===== src/rtl/dla_axi4_sub_pkg.sv =====
// ---------------------------------------------------------------------------
// dla_axi4_pkg : shared AXI4 response codes and channel FSM state encodings
// Revision: 1.0
// ---------------------------------------------------------------------------
`default_nettype none

package dla_axi4_pkg;

   typedef enum logic [1:0] {
      OKAY   = 2'b00,
      EXOKAY = 2'b01,
      SLVERR = 2'b10,
      DECERR = 2'b11
   } resp_t;

   typedef enum logic [1:0] {
      W_IDLE = 2'd0,
      W_DATA = 2'd1,
      B_RESP = 2'd2
   } wr_state_t;

   typedef enum logic [0:0] {
      R_IDLE = 1'b0,
      R_DATA = 1'b1
   } rd_state_t;

   // Bursts are never serviced, so a non-zero length outranks a bad address.
   function automatic resp_t resp_code(input logic [7:0] len, input logic in_range);
      if (len != 8'd0)
         return SLVERR;
      else if (!in_range)
         return DECERR;
      else
         return OKAY;
   endfunction

endpackage

`default_nettype wire


===== src/rtl/dla_axi4_sub_if.sv =====
// ---------------------------------------------------------------------------
// AXI_BUS : AXI4 channel bundle with Master/Slave modports
// Revision: 1.0
// ---------------------------------------------------------------------------
`default_nettype none

interface AXI_BUS #(
   parameter int AXI_ADDR_WIDTH = 32,
   parameter int AXI_DATA_WIDTH = 64,
   parameter int AXI_ID_WIDTH   = 4
);
   logic [AXI_ID_WIDTH-1:0]     aw_id;
   logic [AXI_ADDR_WIDTH-1:0]   aw_addr;
   logic [7:0]                  aw_len;
   logic                        aw_valid;
   logic                        aw_ready;
   logic [AXI_DATA_WIDTH-1:0]   w_data;
   logic [AXI_DATA_WIDTH/8-1:0] w_strb;
   logic                        w_last;
   logic                        w_valid;
   logic                        w_ready;
   logic [AXI_ID_WIDTH-1:0]     b_id;
   logic [1:0]                  b_resp;
   logic                        b_valid;
   logic                        b_ready;
   logic [AXI_ID_WIDTH-1:0]     ar_id;
   logic [AXI_ADDR_WIDTH-1:0]   ar_addr;
   logic [7:0]                  ar_len;
   logic                        ar_valid;
   logic                        ar_ready;
   logic [AXI_ID_WIDTH-1:0]     r_id;
   logic [AXI_DATA_WIDTH-1:0]   r_data;
   logic [1:0]                  r_resp;
   logic                        r_last;
   logic                        r_valid;
   logic                        r_ready;

   modport Master (
      output aw_id, aw_addr, aw_len, aw_valid, input aw_ready,
      output w_data, w_strb, w_last, w_valid, input w_ready,
      input b_id, b_resp, b_valid, output b_ready,
      output ar_id, ar_addr, ar_len, ar_valid, input ar_ready,
      input r_id, r_data, r_resp, r_last, r_valid, output r_ready
   );

   modport Slave (
      input aw_id, aw_addr, aw_len, aw_valid, output aw_ready,
      input w_data, w_strb, w_last, w_valid, output w_ready,
      output b_id, b_resp, b_valid, input b_ready,
      input ar_id, ar_addr, ar_len, ar_valid, output ar_ready,
      output r_id, r_data, r_resp, r_last, r_valid, input r_ready
   );

endinterface

`default_nettype wire


===== src/rtl/dla_axi4_sub_regbank.sv =====
// ---------------------------------------------------------------------------
// dla_axi4_sub_regbank : word bank, byte-strobed sync write, async read
// Revision: 1.0
// ---------------------------------------------------------------------------
`default_nettype none

module dla_axi4_sub_regbank #(
   parameter int AXI_DATA_WIDTH = 64,
   parameter int NUM_REGS       = 16
) (
   input  wire logic                          clk_i,
   input  wire logic                          rstn_i,
   input  wire logic                          i_we,
   input  wire logic [$clog2(NUM_REGS)-1:0]   i_widx,
   input  wire logic [AXI_DATA_WIDTH/8-1:0]   i_wstrb,
   input  wire logic [AXI_DATA_WIDTH-1:0]     i_wdata,
   input  wire logic [$clog2(NUM_REGS)-1:0]   i_ridx,
   output logic      [AXI_DATA_WIDTH-1:0]     o_rdata
);
   localparam int c_NBYTES = AXI_DATA_WIDTH / 8;

   logic [AXI_DATA_WIDTH-1:0] r_mem [NUM_REGS];

   always_ff @(posedge clk_i) begin
      if (!rstn_i) begin
         for (int i = 0; i < NUM_REGS; i++)
            r_mem[i] <= '0;
      end else if (i_we) begin
         for (int b = 0; b < c_NBYTES; b++)
            if (i_wstrb[b])
               r_mem[i_widx][b*8 +: 8] <= i_wdata[b*8 +: 8];
      end
   end

   assign o_rdata = r_mem[i_ridx];

endmodule

`default_nettype wire


===== src/rtl/dla_axi4_sub.sv =====
// ---------------------------------------------------------------------------
// dla_axi4_sub : non-pipelined AXI4 subordinate over a register bank
// Revision: 1.0
// ---------------------------------------------------------------------------
`default_nettype none

module dla_axi4_sub
   import dla_axi4_pkg::*;
#(
   parameter int AXI_ADDR_WIDTH = 32,
   parameter int AXI_DATA_WIDTH = 64,
   parameter int AXI_ID_WIDTH   = 4,
   parameter int NUM_REGS       = 16
) (
   input  wire logic                        clk_i,
   input  wire logic                        rstn_i,
   output logic                             wr_evt_o,
   output logic [$clog2(NUM_REGS)-1:0]      wr_idx_o,
   AXI_BUS.Slave                            pp_if
);
   localparam int c_OFFS = $clog2(AXI_DATA_WIDTH / 8);
   localparam int c_IDXW = $clog2(NUM_REGS);
   localparam logic [AXI_ADDR_WIDTH-1:0] c_LIMIT = AXI_ADDR_WIDTH'(NUM_REGS * (AXI_DATA_WIDTH / 8));

   wr_state_t                  r_wst, w_wst_nxt;
   logic [AXI_ADDR_WIDTH-1:0]  r_aw_addr;
   logic [AXI_ID_WIDTH-1:0]    r_aw_id, r_b_id;
   logic [7:0]                 r_aw_len;
   logic                       r_aw_ready, r_w_ready, r_b_valid, r_wr_evt;
   resp_t                      r_b_resp, w_wcode;
   logic [c_IDXW-1:0]          r_wr_idx, w_widx;
   logic                       w_aw_hs, w_w_hs, w_b_hs, w_we;

   rd_state_t                  r_rst, w_rst_nxt;
   logic                       r_ar_ready, r_r_valid, r_r_last;
   logic [AXI_DATA_WIDTH-1:0]  r_r_data, w_bank_rdata;
   resp_t                      r_r_resp, w_rcode;
   logic [AXI_ID_WIDTH-1:0]    r_r_id;
   logic [7:0]                 r_cnt;
   logic [c_IDXW-1:0]          w_ridx;
   logic                       w_ar_hs, w_r_hs;

   assign w_aw_hs = pp_if.aw_valid & r_aw_ready;
   assign w_w_hs  = pp_if.w_valid & r_w_ready;
   assign w_b_hs  = r_b_valid & pp_if.b_ready;
   assign w_wcode = resp_code(r_aw_len, r_aw_addr < c_LIMIT);
   assign w_widx  = r_aw_addr[c_OFFS +: c_IDXW];
   assign w_we    = w_w_hs && (w_wcode == OKAY);

   assign w_ar_hs = pp_if.ar_valid & r_ar_ready;
   assign w_r_hs  = r_r_valid & pp_if.r_ready;
   assign w_rcode = resp_code(pp_if.ar_len, pp_if.ar_addr < c_LIMIT);
   assign w_ridx  = pp_if.ar_addr[c_OFFS +: c_IDXW];

   dla_axi4_sub_regbank #(
      .AXI_DATA_WIDTH (AXI_DATA_WIDTH),
      .NUM_REGS       (NUM_REGS)
   ) u_bank (
      .clk_i   (clk_i),
      .rstn_i  (rstn_i),
      .i_we    (w_we),
      .i_widx  (w_widx),
      .i_wstrb (pp_if.w_strb),
      .i_wdata (pp_if.w_data),
      .i_ridx  (w_ridx),
      .o_rdata (w_bank_rdata)
   );

   always_ff @(posedge clk_i) begin
      if (!rstn_i) begin
         r_wst <= W_IDLE;
         r_rst <= R_IDLE;
      end else begin
         r_wst <= w_wst_nxt;
         r_rst <= w_rst_nxt;
      end
   end

   always_comb begin
      w_wst_nxt = r_wst;
      case (r_wst)
         W_IDLE:  if (w_aw_hs) w_wst_nxt = W_DATA;
         W_DATA:  if (w_w_hs && pp_if.w_last) w_wst_nxt = B_RESP;
         B_RESP:  if (w_b_hs) w_wst_nxt = W_IDLE;
         default: w_wst_nxt = W_IDLE;
      endcase
      w_rst_nxt = r_rst;
      case (r_rst)
         R_IDLE:  if (w_ar_hs) w_rst_nxt = R_DATA;
         R_DATA:  if (w_r_hs && (r_cnt == 8'd0)) w_rst_nxt = R_IDLE;
         default: w_rst_nxt = R_IDLE;
      endcase
   end

   always_ff @(posedge clk_i) begin
      if (!rstn_i) begin
         r_aw_addr  <= '0;
         r_aw_id    <= '0;
         r_aw_len   <= '0;
         r_aw_ready <= 1'b1;
         r_w_ready  <= 1'b0;
         r_b_valid  <= 1'b0;
         r_b_resp   <= OKAY;
         r_b_id     <= '0;
         r_wr_evt   <= 1'b0;
         r_wr_idx   <= '0;
      end else begin
         r_wr_evt <= w_we;
         if (w_we)
            r_wr_idx <= w_widx;
         if (w_aw_hs) begin
            r_aw_addr  <= pp_if.aw_addr;
            r_aw_id    <= pp_if.aw_id;
            r_aw_len   <= pp_if.aw_len;
            r_aw_ready <= 1'b0;
            r_w_ready  <= 1'b1;
         end
         if (w_w_hs && pp_if.w_last) begin
            r_w_ready <= 1'b0;
            r_b_valid <= 1'b1;
            r_b_id    <= r_aw_id;
            r_b_resp  <= w_wcode;
         end
         if (w_b_hs) begin
            r_b_valid  <= 1'b0;
            r_aw_ready <= 1'b1;
         end
      end
   end

   // First beat samples the bank before any same-edge write lands.
   always_ff @(posedge clk_i) begin
      if (!rstn_i) begin
         r_ar_ready <= 1'b1;
         r_r_valid  <= 1'b0;
         r_r_data   <= '0;
         r_r_resp   <= OKAY;
         r_r_last   <= 1'b0;
         r_r_id     <= '0;
         r_cnt      <= '0;
      end else if (w_ar_hs) begin
         r_ar_ready <= 1'b0;
         r_r_valid  <= 1'b1;
         r_r_id     <= pp_if.ar_id;
         r_r_resp   <= w_rcode;
         r_r_data   <= (w_rcode == OKAY) ? w_bank_rdata : '0;
         r_r_last   <= (pp_if.ar_len == 8'd0);
         r_cnt      <= pp_if.ar_len;
      end else if (w_r_hs) begin
         if (r_cnt == 8'd0) begin
            r_r_valid  <= 1'b0;
            r_ar_ready <= 1'b1;
         end else begin
            r_cnt    <= r_cnt - 8'd1;
            r_r_data <= '0;
            r_r_resp <= SLVERR;
            r_r_last <= (r_cnt == 8'd1);
         end
      end
   end

   assign pp_if.aw_ready = r_aw_ready;
   assign pp_if.w_ready  = r_w_ready;
   assign pp_if.b_valid  = r_b_valid;
   assign pp_if.b_resp   = r_b_resp;
   assign pp_if.b_id     = r_b_id;
   assign pp_if.ar_ready = r_ar_ready;
   assign pp_if.r_valid  = r_r_valid;
   assign pp_if.r_data   = r_r_data;
   assign pp_if.r_resp   = r_r_resp;
   assign pp_if.r_last   = r_r_last;
   assign pp_if.r_id     = r_r_id;
   assign wr_evt_o       = r_wr_evt;
   assign wr_idx_o       = r_wr_idx;

endmodule

`default_nettype wire


===== src/flat_wrapper.sv =====
// flat-port wrapper written by rule: the top's interface ports become plain ports
module dla_axi4_sub_flat import dla_axi4_pkg::*;
#(
   parameter int AXI_ADDR_WIDTH = 32,
   parameter int AXI_DATA_WIDTH = 64,
   parameter int AXI_ID_WIDTH   = 4,
   parameter int NUM_REGS       = 16
)
  (clk_i, rstn_i, wr_evt_o, wr_idx_o, pp_if_aw_id, pp_if_aw_addr, pp_if_aw_len, pp_if_aw_valid, pp_if_aw_ready, pp_if_w_data, pp_if_w_strb, pp_if_w_last, pp_if_w_valid, pp_if_w_ready, pp_if_b_id, pp_if_b_resp, pp_if_b_valid, pp_if_b_ready, pp_if_ar_id, pp_if_ar_addr, pp_if_ar_len, pp_if_ar_valid, pp_if_ar_ready, pp_if_r_id, pp_if_r_data, pp_if_r_resp, pp_if_r_last, pp_if_r_valid, pp_if_r_ready);
  AXI_BUS #(.AXI_ADDR_WIDTH(AXI_ADDR_WIDTH), .AXI_DATA_WIDTH(AXI_DATA_WIDTH), .AXI_ID_WIDTH(AXI_ID_WIDTH)) pp_if_i ();
  input  wire logic clk_i;
  input  wire logic rstn_i;
  output logic wr_evt_o;
  output logic [$clog2(NUM_REGS)-1:0] wr_idx_o;
  input wire logic [$bits(pp_if_i.aw_id)-1:0] pp_if_aw_id;
  input wire logic [$bits(pp_if_i.aw_addr)-1:0] pp_if_aw_addr;
  input wire logic [$bits(pp_if_i.aw_len)-1:0] pp_if_aw_len;
  input wire logic [$bits(pp_if_i.aw_valid)-1:0] pp_if_aw_valid;
  output wire logic [$bits(pp_if_i.aw_ready)-1:0] pp_if_aw_ready;
  input wire logic [$bits(pp_if_i.w_data)-1:0] pp_if_w_data;
  input wire logic [$bits(pp_if_i.w_strb)-1:0] pp_if_w_strb;
  input wire logic [$bits(pp_if_i.w_last)-1:0] pp_if_w_last;
  input wire logic [$bits(pp_if_i.w_valid)-1:0] pp_if_w_valid;
  output wire logic [$bits(pp_if_i.w_ready)-1:0] pp_if_w_ready;
  output wire logic [$bits(pp_if_i.b_id)-1:0] pp_if_b_id;
  output wire logic [$bits(pp_if_i.b_resp)-1:0] pp_if_b_resp;
  output wire logic [$bits(pp_if_i.b_valid)-1:0] pp_if_b_valid;
  input wire logic [$bits(pp_if_i.b_ready)-1:0] pp_if_b_ready;
  input wire logic [$bits(pp_if_i.ar_id)-1:0] pp_if_ar_id;
  input wire logic [$bits(pp_if_i.ar_addr)-1:0] pp_if_ar_addr;
  input wire logic [$bits(pp_if_i.ar_len)-1:0] pp_if_ar_len;
  input wire logic [$bits(pp_if_i.ar_valid)-1:0] pp_if_ar_valid;
  output wire logic [$bits(pp_if_i.ar_ready)-1:0] pp_if_ar_ready;
  output wire logic [$bits(pp_if_i.r_id)-1:0] pp_if_r_id;
  output wire logic [$bits(pp_if_i.r_data)-1:0] pp_if_r_data;
  output wire logic [$bits(pp_if_i.r_resp)-1:0] pp_if_r_resp;
  output wire logic [$bits(pp_if_i.r_last)-1:0] pp_if_r_last;
  output wire logic [$bits(pp_if_i.r_valid)-1:0] pp_if_r_valid;
  input wire logic [$bits(pp_if_i.r_ready)-1:0] pp_if_r_ready;
  assign pp_if_i.aw_id = pp_if_aw_id;
  assign pp_if_i.aw_addr = pp_if_aw_addr;
  assign pp_if_i.aw_len = pp_if_aw_len;
  assign pp_if_i.aw_valid = pp_if_aw_valid;
  assign pp_if_aw_ready = pp_if_i.aw_ready;
  assign pp_if_i.w_data = pp_if_w_data;
  assign pp_if_i.w_strb = pp_if_w_strb;
  assign pp_if_i.w_last = pp_if_w_last;
  assign pp_if_i.w_valid = pp_if_w_valid;
  assign pp_if_w_ready = pp_if_i.w_ready;
  assign pp_if_b_id = pp_if_i.b_id;
  assign pp_if_b_resp = pp_if_i.b_resp;
  assign pp_if_b_valid = pp_if_i.b_valid;
  assign pp_if_i.b_ready = pp_if_b_ready;
  assign pp_if_i.ar_id = pp_if_ar_id;
  assign pp_if_i.ar_addr = pp_if_ar_addr;
  assign pp_if_i.ar_len = pp_if_ar_len;
  assign pp_if_i.ar_valid = pp_if_ar_valid;
  assign pp_if_ar_ready = pp_if_i.ar_ready;
  assign pp_if_r_id = pp_if_i.r_id;
  assign pp_if_r_data = pp_if_i.r_data;
  assign pp_if_r_resp = pp_if_i.r_resp;
  assign pp_if_r_last = pp_if_i.r_last;
  assign pp_if_r_valid = pp_if_i.r_valid;
  assign pp_if_i.r_ready = pp_if_r_ready;
  dla_axi4_sub #(.AXI_ADDR_WIDTH(AXI_ADDR_WIDTH), .AXI_DATA_WIDTH(AXI_DATA_WIDTH), .AXI_ID_WIDTH(AXI_ID_WIDTH), .NUM_REGS(NUM_REGS)) u_core (.clk_i(clk_i), .rstn_i(rstn_i), .wr_evt_o(wr_evt_o), .wr_idx_o(wr_idx_o), .pp_if(pp_if_i));
endmodule

===== config.mk =====
export PLATFORM = ihp-sg13g2
export DESIGN_NAME = dla_axi4_sub_flat
export DESIGN_NICKNAME = d
export VERILOG_FILES = /design/src/rtl/dla_axi4_sub_pkg.sv /design/src/rtl/dla_axi4_sub_if.sv /design/src/rtl/dla_axi4_sub_regbank.sv /design/src/rtl/dla_axi4_sub.sv /design/src/flat_wrapper.sv
export SDC_FILE = /design/constraint.sdc
export NUM_CORES = 2
export LEC_CHECK = 0
export BUFFER_PORTS_ARGS = -buffer_cell sg13g2_buf_2
export CORE_UTILIZATION = 60
export DETAILED_ROUTE_END_ITERATION = 6
export GPL_TIMING_DRIVEN = 0
export HOLD_SLACK_MARGIN = 0.05
export PLACE_DENSITY = 0.9
export SYNTH_ARGS = -nofsm -noshare
export SYNTH_HDL_FRONTEND = slang
export SYNTH_SLANG_ARGS = --single-unit

===== constraint.sdc =====
create_clock -name clk_i -period 1.55 [get_ports clk_i]
set_input_delay 0.0775 -clock clk_i [delete_from_list [all_inputs] [get_ports clk_i]]
set_output_delay 0.0775 -clock clk_i [all_outputs]
set_load 0.05 [all_outputs]

==> metrics.cfg <==
[run_status]
status = complete, but fails checks
violations = max-fanout violations, negative setup slack

[finish]
layout-drive-gt1-share = 0.104
antenna_cells = 0
layout.nets = 6968
layoutNonFillerInstCount = 6813
area.growth.synth_to_final_pct = 24.2

[synth]
synth_top_cells_by_area = dfrbpq_1 (53%), mux2_1 (17%), and2_1 (9.4%)
avgSynthCellArea_um2 = 22.4
syn-cell-area_um2 = 107000
ys_seq_elements = 1160
synth_seq_area_share = 0.530
ys_types = 30
ys_warn_count = 1
yosysTopAreaCell = dfrbpq_1
synthCells = 4787
synth_top_area_frac = 0.530

[global_route]
antenna_found_initial = 1
grt_usage = 0.187
overflow = 0
grt_first_pass_wirelength_um = 432000
grt_max_degree = 17
grt_pass1_vias = 46200

[timing]
slew_violations = 0
rsz0062_at_grt = yes
finalWorstSetupSlack_ns = -0.323
max_slew_margin = 0.743
whs_ns = 0.202
fin_crit_sh = 1.21
finalHoldViolCount = 0
min_period_ns = 1.87
skew_ns = 0.0172
tightest_slew_ns = 0.643
finalSetupViolations = 1091
drv_fanout = 1
tns_ns = -121.79
fmax_ghz = 0.534

[setup_path]
ff2ff_setup_slack_ns = -0.26
cp_slowest_cell = buf_1
critPathLaunchType = input pin
crit_arrival_ns = 2.17
critical_path_class = input pin to flop
critical-path-max-stage-delay_ns = 0.43
path_buf_inv = 7
cp_max_fo = 8
crit_family = buffers and inverters
critPathCaptureType = flop
critPathRequiredTime_ns = 1.85
path_cells = buf_4 -> buf_1 -> buf_2 -> buf_2 -> buf_2 -> buf_1 -> buf_1 -> and2_1 -> mux2_1

[place]
place_inst = 6428
dp_hpwl_um = 214000
globalplace.congestion = 0.536
numPortBuffers = 178

[floorplan]
die_x_um = 458
die_h_um = 458
core_um2 = 177000
nWellTaps = 0
rows = 111
start_util = 0.605
die_area_um2 = 209000
ioPinCount = 255

[drt]
drt.antenna.violating_nets = 0
drt_wl_total_um = 327000
drt-metal2-wl_um = 144000
avgViaCountPerCell = 7.22
routedWlPerCell_um = 48.0
remaining_drc_errors = 0
dr_wl_metal3_um = 131000
vias = 49200
first_pass_iters = 5
route.metal4.wl_um = 48900
top_layer_used = Metal5
drtIter0Drc = 5737

[cts]
cts_inserted_buffers = 194
clockBufferDepth = 4
htreeDepth = 5
cts.clk_slew.worst_paths_ns = 0.03
clock-sinks = 1160
clockRootBuffer = buf_16
cts_tree = built
clk_latency_ns = 0.43

[min_path]
hold_path_class = input pin to flop

[power_and_ir_drop]
power.leakage_nw = 4000
pwr_density_cell_nw_per_um2 = 558
vdd_drop_max_mv = 25.1

[run]
cap_violations = 0

## cells by family after synthesis
family	count (synthesis)	share of synthesized area
simple gates	1492	0.125
mux	1286	0.265
flops	1160	0.530
buf+inv	576	0.0541
compound gates	270	0.0252
xor+xnor	2	0.000271
other cells	1	0.0000677
## cell usage in the layout, fill, tap and decap left out, types with 129 or more instances in the layout
master / n
tiehi: 1160
a22oi_1: 129
dlygate4sd3_1: 135
mux2_1: 1029
mux4_1: 256
buf_16: 237
nand3_1: 175
buf_1: 611
dfrbpq_1: 1157
and2_1: 1106
buf_2: 285
## timing repair
item / CTS / global route
resized for setup: 139 / 65
hold buffers: 135 / 0
endpoints found under the setup margin: 1097 / 1091
setup buffers: 27 / 15
endpoints found under the hold margin: 574 / 0
pin swaps: 12 / 5
## stage by stage
| step | power, W | setup WS (ns) | cell area (µm²) | util |
|---|---|---|---|---|
| after floorplan | 0.0430 | 0.228 | 116000 | - |
| after global placement | 0.0439 | -0.157 | 117000 | 0.661 |
| after detailed placement | 0.0443 | -1.35 | 119000 | 0.674 |
| after CTS | 0.0733 | -0.149 | 132000 | 0.747 |
| after global routing | 0.0750 | -0.325 | 133000 | 0.751 |
| final | 0.0742 | -0.323 | 133000 | 0.751 |
## sequential cells by signal, summed over array words and instances, names as in the netlist
signal and cells:
u_core.wr_idx_o 4, u_core.pp_if.r_id 4, u_core.r_cnt 8, u_core.r_aw_len 8
u_core.u_bank.r_mem 1024, u_core.pp_if.b_valid 1, u_core.pp_if.aw_ready 1, u_core.pp_if.b_resp 2
u_core.pp_if.r_valid 1, u_core.r_aw_id 4, u_core.pp_if.r_resp 2, u_core.r_aw_addr 29
u_core.pp_if.r_data 64, u_core.pp_if.r_last 1, u_core.wr_evt_o 1, u_core.pp_if.ar_ready 1
u_core.pp_if.w_ready 1, u_core.pp_if.b_id 4
## cell type report
type,count,area [µm²]
sequential,1160,56800
multi-input combinational,3050,44600
fill,6009,44100
clock buffer,209,9480
tie,1160,8420
timing repair buffer,661,7330
buffer,567,6370
inverter,6,32.7
## synth_stat cells, drive strengths merged
cell / instances
nand3: 175
mux2: 1030
nor2: 23
nand2: 128
nand2b: 9
dfrbpq: 1160
or4: 1
o21ai: 75
and2: 1106
nor3: 17
nand4: 3
inv: 6
nor2b: 8
nor4: 16
buf: 570
a21oi: 62
tiehi: 1
xor2: 2
mux4: 256
a221oi: 4
and3: 1
nand3b: 2
or3: 3
a22oi: 129
## worst paths after layout
| path | from | endpoint | depth (start not counted) |
|---|---|---|---|
| worst max-delay path | rstn_i | u_core.u_bank.r_mem[9][8] | 9 |
| worst min register to register | u_core.pp_if.r_data[46] | u_core.pp_if.r_data[46] | 2 |
| worst min-delay path | pp_if_w_last | u_core.pp_if.b_resp[1] | 3 |
| worst max register to register | u_core.r_aw_addr[3] | u_core.u_bank.r_mem[1][25] | 9 |
## worst min-delay path: cells and delay by family
family,cells,cell delay (ns)
AOI/OAI and AO/OA,1,0.06
buffers and inverters,2,0.44
## metal layers
metal,up-vias,track usage
Metal5,-,0.00355
Metal4,257,0.0504
Metal3,4559,0.280
Metal2,23600,0.430
Metal1,20700,-
## report_power, final
group	switching, W	internal [W]	total [W]
combinational	0.00245	0.00140	0.00385
clock	0.0100	0.0196	0.0297
sequential	0.0000492	0.0407	0.0407
total	0.0125	0.0617	0.0742
Power figures use the tool's default switching activity.
